$ cat src/rtl/branch_backup_fifo.sv
// rtl/branch_backup_fifo.sv - backup-PC FIFO for in-flight branch predictions
// Optional sticky overflow/underflow flag: define BRANCH_BACKUP_FIFO_ERR_EN.
module branch_backup_fifo #(
  parameter int WIDTH = 11,
  parameter int DEPTH = 4,
  localparam int CNT_W = $clog2(DEPTH + 1)
) (
  input  logic             clk,
  input  logic             rst_n,
  input  logic             clear,
  input  logic             enable,
  input  logic             select,
  input  logic             push,
  input  logic             pop,
  input  logic [WIDTH-1:0] I1,
  input  logic [WIDTH-1:0] I2,
  output logic [WIDTH-1:0] P,
  output logic [CNT_W-1:0] count,
  output logic             full,
  output logic             empty,
  output logic             err
);

  localparam int PTR_W = $clog2(DEPTH);

  logic [WIDTH-1:0] mem_q [DEPTH];
  logic [PTR_W-1:0] wr_ptr_q, wr_ptr_d;
  logic [PTR_W-1:0] rd_ptr_q, rd_ptr_d;
  logic [CNT_W-1:0] count_q, count_d;
  logic [WIDTH-1:0] p_q, p_d;
  logic [WIDTH-1:0] sel_data;
  logic             do_push, do_pop;

  assign sel_data = (enable & ~select) ? I2 : I1;
  assign full     = (count_q == CNT_W'(DEPTH));
  assign empty    = (count_q == '0);
  assign count    = count_q;
  assign P        = p_q;

  // A pop frees a slot in the same edge, so push on full is legal alongside it.
  assign do_pop  = ~clear & pop & ~empty;
  assign do_push = ~clear & push & (~full | do_pop);

  always_comb begin
    wr_ptr_d = wr_ptr_q;
    rd_ptr_d = rd_ptr_q;
    count_d  = count_q;
    p_d      = p_q;
    if (clear) begin
      wr_ptr_d = '0;
      rd_ptr_d = '0;
      count_d  = '0;
      p_d      = '0;
    end else begin
      if (do_pop) begin
        p_d      = mem_q[rd_ptr_q];
        rd_ptr_d = rd_ptr_q + 1'b1;
      end
      if (do_push) begin
        wr_ptr_d = wr_ptr_q + 1'b1;
      end
      if (do_push && !do_pop) begin
        count_d = count_q + 1'b1;
      end else if (do_pop && !do_push) begin
        count_d = count_q - 1'b1;
      end
    end
  end

  always_ff @(posedge clk or negedge rst_n) begin
    if (!rst_n) begin
      wr_ptr_q <= '0;
      rd_ptr_q <= '0;
      count_q  <= '0;
      p_q      <= '0;
    end else begin
      wr_ptr_q <= wr_ptr_d;
      rd_ptr_q <= rd_ptr_d;
      count_q  <= count_d;
      p_q      <= p_d;
    end
  end

  // Entry storage carries no reset; contents are only read once written.
  always_ff @(posedge clk) begin
    if (do_push) begin
      mem_q[wr_ptr_q] <= sel_data;
    end
  end

`ifdef BRANCH_BACKUP_FIFO_ERR_EN
  logic err_q;
  logic overflow, underflow;

  assign overflow  = ~clear & push & full & ~pop;
  assign underflow = ~clear & pop & empty;

  always_ff @(posedge clk or negedge rst_n) begin
    if (!rst_n) begin
      err_q <= 1'b0;
    end else if (overflow || underflow) begin
      err_q <= 1'b1;
    end
  end

  always_ff @(posedge clk) begin
    if (rst_n && overflow)  $error("branch_backup_fifo: overflow, push dropped");
    if (rst_n && underflow) $error("branch_backup_fifo: underflow, pop ignored");
  end

  assign err = err_q;
`else
  assign err = 1'b0;
`endif

endmodule

$ cat config.mk
export PLATFORM = asap7
export DESIGN_NAME = branch_backup_fifo
export DESIGN_NICKNAME = d
export VERILOG_FILES = /design/src/rtl/branch_backup_fifo.sv
export SDC_FILE = /design/constraint.sdc
export NUM_CORES = 1
export LEC_CHECK = 0
export BUFFER_PORTS_ARGS = -buffer_cell BUFx2_ASAP7_75t_R
export CORE_AREA = 0.8 0.8 10.3 10.5
export CORNER = BC
export DETAILED_ROUTE_END_ITERATION = 10
export DIE_AREA = 0 0 11.1 11.3
export PLACE_DENSITY = 0.82
export SETUP_SLACK_MARGIN = 20.0
export SYNTH_ARGS = -nofsm -noshare
export SYNTH_HDL_FRONTEND = slang
export SYNTH_SLANG_ARGS = --single-unit
$ cat constraint.sdc
# times in ps, capacitances in fF
create_clock -name clk -period 230 [get_ports clk]
set_input_delay 23 -clock clk [delete_from_list [all_inputs] [get_ports clk]]
set_output_delay 23 -clock clk [all_outputs]
set_load 3 [all_outputs]
==> flow_summary.toml, run 1 <==
[sta]
slew_violations = 0
finalSetupViolCount = 0
finalHoldViolations = 0
finalCritPeriodShare_pct = 92.91
skew_ps = 3.672
tightest_slew_ps = 77.28
relSlewSlack_pct = 75.85
max_freq_mhz = 4679
fin_setup_tns_ps = 0
period_needed_ps = 213.7
rsz0062_at_grt = "true"

[critical_path]
worst_ep_arrival_time_ps = 250
critPathKind = "flip-flop to flip-flop"
required_ps = 267
ff2ff_path_depth = 4
cp-end-kind = "flip-flop"
cp_max_fo = 19
start_kind = "flip-flop"

[placement]
dp_hpwl_um = 581.6
io_buffers = 44
placed_cell_area_um2 = 50.96
place.gp.congestion = 0.5560

[route]
m4_wirelength_um = 80
wl_m2_um = 331
first_pass_iters = 4
drt_iter0_drc = 57
vias = 3245
wl_per_cell_um = 1.602
wl_um = 817
wl_m3_um = 384
drc = 0
ant_nets = 0
routed_via_density = 6.363

[logic_synthesis]
ys.flop_type = "DFFHQNx1"
synth_compound_area_share_pct = 33.21
ys_seq_area_share_pct = 41.88
synth.distinct_cells = 30
synth_comb_area_leader = "compound AO/OA/AOI/OAI gates"
syn_area_per_cell_um2 = 0.1242
syn-cell-area_um2 = 46.93
synthArstFlopShare_pct = 29.03
synth-adder-area-share_pct = 0.4349
synth-xor-area-share_pct = 0.3417
synth-seq-cells = 62
yosys.area_share.simple_pct = 11.80
synth_cells = 378
yosys_warnings = 1

[grt]
grt_pass1_wl_um = 1325
grt_pass1_vias = 3013
grt_use_total_pct = 8.371
grt-ovfl-total = 0
grt_max_degree = 47

[clocking]
insertion_delay_ps = 45
cts_max_level = 3
cts-root-buf = "BUFx2"
cts_max_path_buffers = 2
cts_made_buffers = 9
clkTransAtPathRegs_ps = 24
cts.sinks = 62
cts_tree = "built"

[power]
swShare_pct = 32.12
p_switching_mw = 0.5268
pwr-share-seq_pct = 41.7
pwr-share-clk_pct = 17.5
intPower_mw = 1.113
pwr-share-comb_pct = 40.8
leakagePower_nw = 28.29
power_density_mw_per_mm2 = 30850
ir_drop_mv = 6.425

[min_path]
hp-class = "input port to async pin"

[cells_and_area]
layout_commonest_cell = "AO21x1"
antenna_cells = 0
final_cell_area_um2 = 53.16
nFillCells = 488
finalNetCount = 465
syn_to_final_growth_pct = 13.27
drive_above_1_share_pct = 33.64
most-common-layout-cells = "AO21x1, INVx1, BUFx2, OA21x2, DFFHQNx1"

[floorplan]
initial_core_util_pct = 52.56
rows = 35
num_io_pins = 46
fp.coreArea_um2 = 89.30
die_y_um = 11.30
dieArea_um2 = 125.4
fp.dieW_um = 11.10

[job]
maxCapViolCount = 0

[status]
status = "completed"
[Yosys cell counts, drive strengths merged, types with 6 or more instances]
cell type | count | area, µm²
NAND2 | 17 | 1.604
AO21 | 80 | 6.998
OA21 | 44 | 4.491
INV | 66 | 2.945
DFFASRHQN | 18 | 6.823
AO22 | 11 | 1.443
AND2 | 6 | 0.5249
OA211 | 14 | 1.633
BUF | 29 | 2.756
NOR2 | 16 | 1.400
AND3 | 16 | 1.400
DFFHQN | 44 | 12.83
[final cells by class]
class | instances | area (µm²) | area share (%)
multi-input cells | 219 | 21.61 | 40.65
flip-flops and latches | 62 | 19.65 | 36.97
tie cells | 19 | 0.8311 | 1.563
well taps | 70 | 2.041 | 3.840
clock buffers | 14 | 1.429 | 2.688
repair buffers | 58 | 4.505 | 8.475
inverters | 66 | 2.945 | 5.540
clock inverters | 2 | 0.1458 | 0.2743
[timing repair]
action                     in CTS  in global routing
pin swaps                       7                  2
setup buffers                   3                  1
hold buffers                    3                  0
hold endpoints to repair       20                  0
setup endpoints to repair      10                 24
resized for setup               1                  0
[through the flow]
step	setup WS (ps)	power [mW]	utilization, %	hold WS (ps)	std cells
after global placement	19.77	1.345	57.06	30.90	487
final	16.30	1.640	59.53	3.563	510
after floorplan	18.86	1.282	-	6.097	395
after CTS	16.26	1.638	59.43	1.557	509
after global routing	11.59	1.694	59.53	0.5987	510
after detailed placement	16.85	1.355	57.06	30.98	487
[metal layers]
metal / part of all wire, % / GRT usage, %
M6: 0 / 0
M7: 0 / 0
M3: 47 / 16.42
M4: 9.8 / 2.035
M5: 2.7 / 3.262
M2: 41 / 19.27
[path summary, 6_finish.rpt]
check                      slack, ps                      end            startpoint
max in group asynchronous        211         P[4]$_DFFE_PN0P_                 rst_n
hold / removal                     4  rd_ptr_q[1]$_DFFE_PN0P_                 rst_n
hold reg to reg                   47         P[9]$_DFFE_PN0P_      P[9]$_DFFE_PN0P_
setup reg to reg                  16    mem_q[1][9]$_DFFE_PP_  count[2]$_DFFE_PN0P_
setup / recovery                  16    mem_q[1][9]$_DFFE_PP_  count[2]$_DFFE_PN0P_
min in group clk                   4  wr_ptr_q[1]$_DFFE_PN0P_                 clear
[power groups by stage]
stage | registers [mW] | logic, mW | clock network [mW]
after floorplan | 0.696 | 0.586 | 0
after global placement | 0.698 | 0.647 | 0
after detailed placement | 0.700 | 0.655 | 0
after CTS | 0.685 | 0.665 | 0.288
after global routing | 0.691 | 0.703 | 0.300
final | 0.683 | 0.670 | 0.287
[logic make-up after synthesis]
group / Yosys count
compound gates: 156
xor+xnor: 1
fa+ha+maj: 1
buf+inv: 95
flops: 62
other cells: 2
simple gates: 61
[critical path, cell delays in order (launching register included)]
cell	delay, ps
DFFASRHQNx1	57
OR2x2	22
OA211x2	46
NAND2x1	51
OA21x2	26
[flip-flops by register name, summed over array words and instances (netlist names)]
register / count
mem_q: 44
P: 11
count: 3
rd_ptr_q: 2
wr_ptr_q: 2
No activity file was read; power rests on OpenSTA's default activity.
==> run 2, diff against run 1 <==
- PLACE_DENSITY: 0.82 -> 0.72
==> run 2 against run 1 <==
  * Power up 9.8%
  * Via count up 3.0%
  * Clock power up 51%
  * Fmax is 2.2% higher
  * Sequential power about the same
  * Sequential share of layout area decreased by 0.81 points
  * Flip-flop and latch count unchanged
  * Combinational power grew 2%
  * Register-to-register slack improved by 5 ps
==> flow_summary.toml, run 2 (synthesis gave the netlist of run 1 again) <==
[grt]
grt-ovfl-total = 0
grt_pass1_wl_um = 1379
grt_use_total_pct = 8.531
grt_max_degree = 47
grt_pass1_vias = 3086

[critical_path]
rr_endpoint = "count[2]$_DFFE_PN0P_"
path_cells = "NAND2x2 > AO211x2 > OR2x2 > FAx1 > INVx1 > AND3x1 > OA33x2 > AOI21x1"
cp_num_buf_inv = 1
crit_slowest_cell = "DFFASRHQNx1"
rr_startpoint = "count[1]$_DFFE_PN0P_"
start_kind = "flip-flop"
crit_family = "compound AO/OA/AOI/OAI gates"
required_ps = 266
startpoint = "count[1]$_DFFE_PN0P_"
max_stage_delay_ps = 53
r2r_slack_ps = 21
cp-end-kind = "flip-flop"
ff2ff_path_depth = 8
worst_ep_arrival_time_ps = 245
cp_max_fo = 4
critPathKind = "flip-flop to flip-flop"

[floorplan]
die_y_um = 11.30
dieArea_um2 = 125.4
fp.dieW_um = 11.10
rows = 35
num_io_pins = 46
fp.coreArea_um2 = 89.30
initial_core_util_pct = 52.56

[clocking]
cts_made_buffers = 9
cts_tree = "built"
clkTransAtPathRegs_ps = 28
cts-root-buf = "BUFx2"
cts.sinks = 62
ctsResizeCount = 0
cts_max_path_buffers = 2
cts_max_level = 3
insertion_delay_ps = 47

[min_path]
hp-class = "input port to async pin"

[placement]
placed_cell_area_um2 = 51.04
io_buffers = 44
place_ws_ps = 18.84
place.gp.congestion = 0.5307
dp_hpwl_um = 610.8
dp.cells = 488

[sta]
max_freq_mhz = 4781
fin_setup_tns_ps = 0
timing.final.ws_setup_ps = 20.84
tightest_slew_ps = 75.84
relSlewSlack_pct = 76.30
hold_slack_ps = 0.4806
finalHoldViolations = 0
finalSetupViolCount = 0
rsz0062_at_grt = "true"
skew_ps = 4.424
slew_violations = 0
finalCritPeriodShare_pct = 90.94
period_needed_ps = 209.2

[cells_and_area]
fin_util_pct = 60.87
syn_to_final_growth_pct = 15.81
drive_above_1_share_pct = 34.01
layout_commonest_cell = "AO21x1"
top_register = "mem_q"
antenna_cells = 0
final_cells = 514
final_cell_area_um2 = 54.35
most-common-layout-cells = "AO21x1, INVx1, BUFx2, OA21x2, DFFHQNx1"
finalNetCount = 469
largest_register_ffs = 44

[route]
ant_nets = 0
drc = 0
drt_iter0_drc = 56
vias = 3341
routed_via_density = 6.500
first_pass_iters = 4
wl_um = 860
wl_per_cell_um = 1.673

[power]
power_density_mw_per_mm2 = 33120
ir_drop_mv = 8.278
leakagePower_nw = 29.64
fin_total_pwr_mw = 1.800

[status]
status = "completed"

[job]
maxCapViolCount = 0
==> run 2: cell type report <==
cell class,count,area [µm²]
Fill cell,484,34.95
Multi-Input combinational cell,219,21.55
Sequential cell,62,19.65
Timing Repair Buffer,62,4.855
Inverter,66,2.945
Clock buffer,13,2.202
Tap cell,70,2.041
Tie cell,19,0.8311
Clock inverter,3,0.2770
==> run 2: worst max-delay path by stage <==
| stage | end | slack, ps | cells past startpoint |
|---|---|---|---|
| floorplan | count[2]$_DFFE_PN0P_ | 19 | 8 |
| global placement | count[2]$_DFFE_PN0P_ | 24 | 8 |
| detailed placement | count[2]$_DFFE_PN0P_ | 19 | 8 |
| CTS | count[2]$_DFFE_PN0P_ | 20 | 8 |
| global route | count[2]$_DFFE_PN0P_ | 17 | 8 |
| finish | count[2]$_DFFE_PN0P_ | 21 | 8 |
==> run 2: worst register-to-register path, stage delays in order, from the launching register on <==
cell and delay, ps:
DFFASRHQNx1 53, NAND2x2 14, AO211x2 22, OR2x2 19, FAx1 27, INVx1 11, AND3x1 18, OA33x2 27
AOI21x1 9
==> run 2: per-layer routing <==
metal  share of wire, %  GRT usage, %  vias to the layer above  wire [µm]
M1                    -             -                     1348          -
M2                   44         20.59                     1809        376
M3                   47         16.40                      158        400
M4                  7.6         2.616                       23         65
M5                  1.7         2.175                        3         15
M6                 0.12             0                        0          1
M7                    0             0                        -          0
==> run 2: power breakdown <==
| group | internal, mW | switching [mW] | leakage, nW |
|---|---|---|---|
| Sequential | 0.607 | 0.0765 | 8.61 |
| Combinational | 0.372 | 0.310 | 18.8 |
| Clock | 0.264 | 0.170 | 2.20 |
==> run 2: timing repair <==
item,in CTS,in global routing
hold buffers,3,0
setup buffers,1,6
hold endpoints to repair,20,0
pin swaps,0,7
setup endpoints to repair,1,1
==> run 3, diff against run 2 <==
- CORE_AREA: 0.8 0.8 10.3 10.5 -> 1 1 10.5 10.7
- DIE_AREA: 0 0 11.1 11.3 -> 0 0 11.5 11.7
- RECOVER_POWER: default -> 50
==> run 3 against run 2 <==
  * Final cell count fell by 0.39%
  * Global-route usage fell by 0.59 points
  * Non-clock buffer count shrank 2
  * Via count shrank 3.4%
  * Power down 6.7%
  * Sequential power about the same
  * Highest routed layer is now M5
  * Critical endpoint is now P[9]$_DFFE_PN0P_
  * Critical path type unchanged
  * Routed wire length is 0.58% lower
  * Critical path depth decreased by 3
  * Die area grew 7.3%
  * Cell area down 1.6%
  * Sequential share of layout area up 0.58 points
  * Largest cell class unchanged
==> flow_summary.toml, run 3 (synthesis gave the netlist of run 1 again) <==
[status]
status = "completed"

[sta]
relSlewSlack_pct = 45.56
hold_slack_ps = 3.479
finalSetupViolCount = 0
skew_ps = 3.361
rsz0062_at_grt = "true"
fin_setup_tns_ps = 0
timing.final.ws_setup_ps = 16.97
period_needed_ps = 213.0
tightest_slew_ps = 174.2
finalCritPeriodShare_pct = 92.62
slew_violations = 0
finalHoldViolations = 0
max_freq_mhz = 4694

[cells_and_area]
most-common-layout-cells = "AO21x1, INVx1, BUFx2, OA21x2, DFFHQNx1"
finalNetCount = 467
top_register = "mem_q"
antenna_cells = 0
fin_util_pct = 59.90
final_cell_area_um2 = 53.49
largest_register_ffs = 44
layout_commonest_cell = "AO21x1"
drive_above_1_share_pct = 34.16
syn_to_final_growth_pct = 13.98

[floorplan]
dieArea_um2 = 134.6
rows = 35
initial_core_util_pct = 52.56
num_io_pins = 46
fp.coreArea_um2 = 89.30
fp.dieW_um = 11.50
die_y_um = 11.70

[clocking]
cts_made_buffers = 9
insertion_delay_ps = 45
cts_max_level = 3
cts-root-buf = "BUFx2"
cts_max_path_buffers = 2
cts_tree = "built"
cts.sinks = 62
clkTransAtPathRegs_ps = 24

[power]
leakagePower_nw = 28.49
power_density_mw_per_mm2 = 31380
ir_drop_mv = 8.402

[critical_path]
worst_ep_arrival_time_ps = 245
start_kind = "flip-flop"
critPathKind = "flip-flop to flip-flop"
cp_max_fo = 46
required_ps = 262
rr_endpoint = "P[9]$_DFFE_PN0P_"
r2r_slack_ps = 17
rr_startpoint = "rd_ptr_q[0]$_DFFE_PN0P_"
cp-end-kind = "flip-flop"
ff2ff_path_depth = 5

[min_path]
hp-class = "input port to async pin"

[grt]
grt-ovfl-total = 0
grt_use_total_pct = 7.937
grt_max_degree = 47
grt_pass1_vias = 3043
grt_pass1_wl_um = 1377

[route]
drt_iter0_drc = 89
m4_wirelength_um = 70
wl_m2_um = 371
drc = 0
wl_m3_um = 388
routed_via_density = 6.301
vias = 3226
wl_per_cell_um = 1.670
ant_nets = 0
wl_um = 855
first_pass_iters = 4

[placement]
dp_hpwl_um = 607.4
place_ws_ps = 16.64
placed_cell_area_um2 = 50.87
place.gp.congestion = 0.5141
io_buffers = 44

[job]
maxCapViolCount = 0
run 3: cell count changes in the layout (fill, tap and decap cells not counted), sizes merged:
cell | previous run | this run
INV | 69 | 67
run 3: repair_timing:
action	CTS	global route
setup buffers	1	6
endpoints found under the setup margin	10	35
resized for setup	0	3
hold buffers	3	0
endpoints found under the hold margin	20	0
pin swaps	0	3
run 3: layout make-up:
class	count	area [µm²]
flip-flops and latches	62	19.65
well taps	70	2.041
fillers	510	35.81
inverters	66	2.945
clock inverters	1	0.07290
repair buffers	60	4.578
clock buffers	15	1.706
multi-input cells	219	21.67
tie cells	19	0.8311
run 3: worst max-delay path by stage:
stage | start | to | slack (ps) | cells past startpoint
6_report | rd_ptr_q[0]$_DFFE_PN0P_ | P[9]$_DFFE_PN0P_ | 17 | 5
5_1_grt | count[1]$_DFFE_PN0P_ | count[2]$_DFFE_PN0P_ | 14 | 8
4_1_cts | count[2]$_DFFE_PN0P_ | wr_ptr_q[1]$_DFFE_PN0P_ | 18 | 4
3_5_place_dp | count[1]$_DFFE_PN0P_ | count[2]$_DFFE_PN0P_ | 17 | 8
3_3_place_gp | count[1]$_DFFE_PN0P_ | count[2]$_DFFE_PN0P_ | 18 | 8
2_1_floorplan | count[0]$_DFFE_PN0P_ | count[2]$_DFFE_PN0P_ | 19 | 8
run 3: metrics by stage:
stage	std cells	power, mW
2_1_floorplan	395	1.282
5_1_grt	512	1.732
3_5_place_dp	486	1.355
6_report	512	1.679
3_3_place_gp	486	1.348
4_1_cts	506	1.669
run 3: per-layer routing:
metal | up-vias | share of wire, % | global-route usage, %
M1 | 1344 | - | -
M2 | 1723 | 43 | 18.76
M3 | 139 | 45 | 15.15
M4 | 20 | 8.2 | 2.175
M5 | 0 | 2.8 | 2.880
M6 | 0 | 0 | 0
M7 | - | 0 | 0
run 3: report_power, final:
| group | total [mW] | switching (mW) | internal, mW | leakage [nW] |
|---|---|---|---|---|
| sequential | 0.683 | 0.0758 | 0.607 | 8.61 |
| combinational | 0.673 | 0.305 | 0.368 | 18.5 |
| clock | 0.322 | 0.150 | 0.172 | 1.39 |
| total | 1.68 | 0.531 | 1.15 | 28.5 |
run 3: worst max-delay path: stages (launching register included):
cell	delay, ps
DFFASRHQNx1	41
BUFx2	53
NAND2x1	24
OA211x2	23
AO21x1	13
AO22x1	17
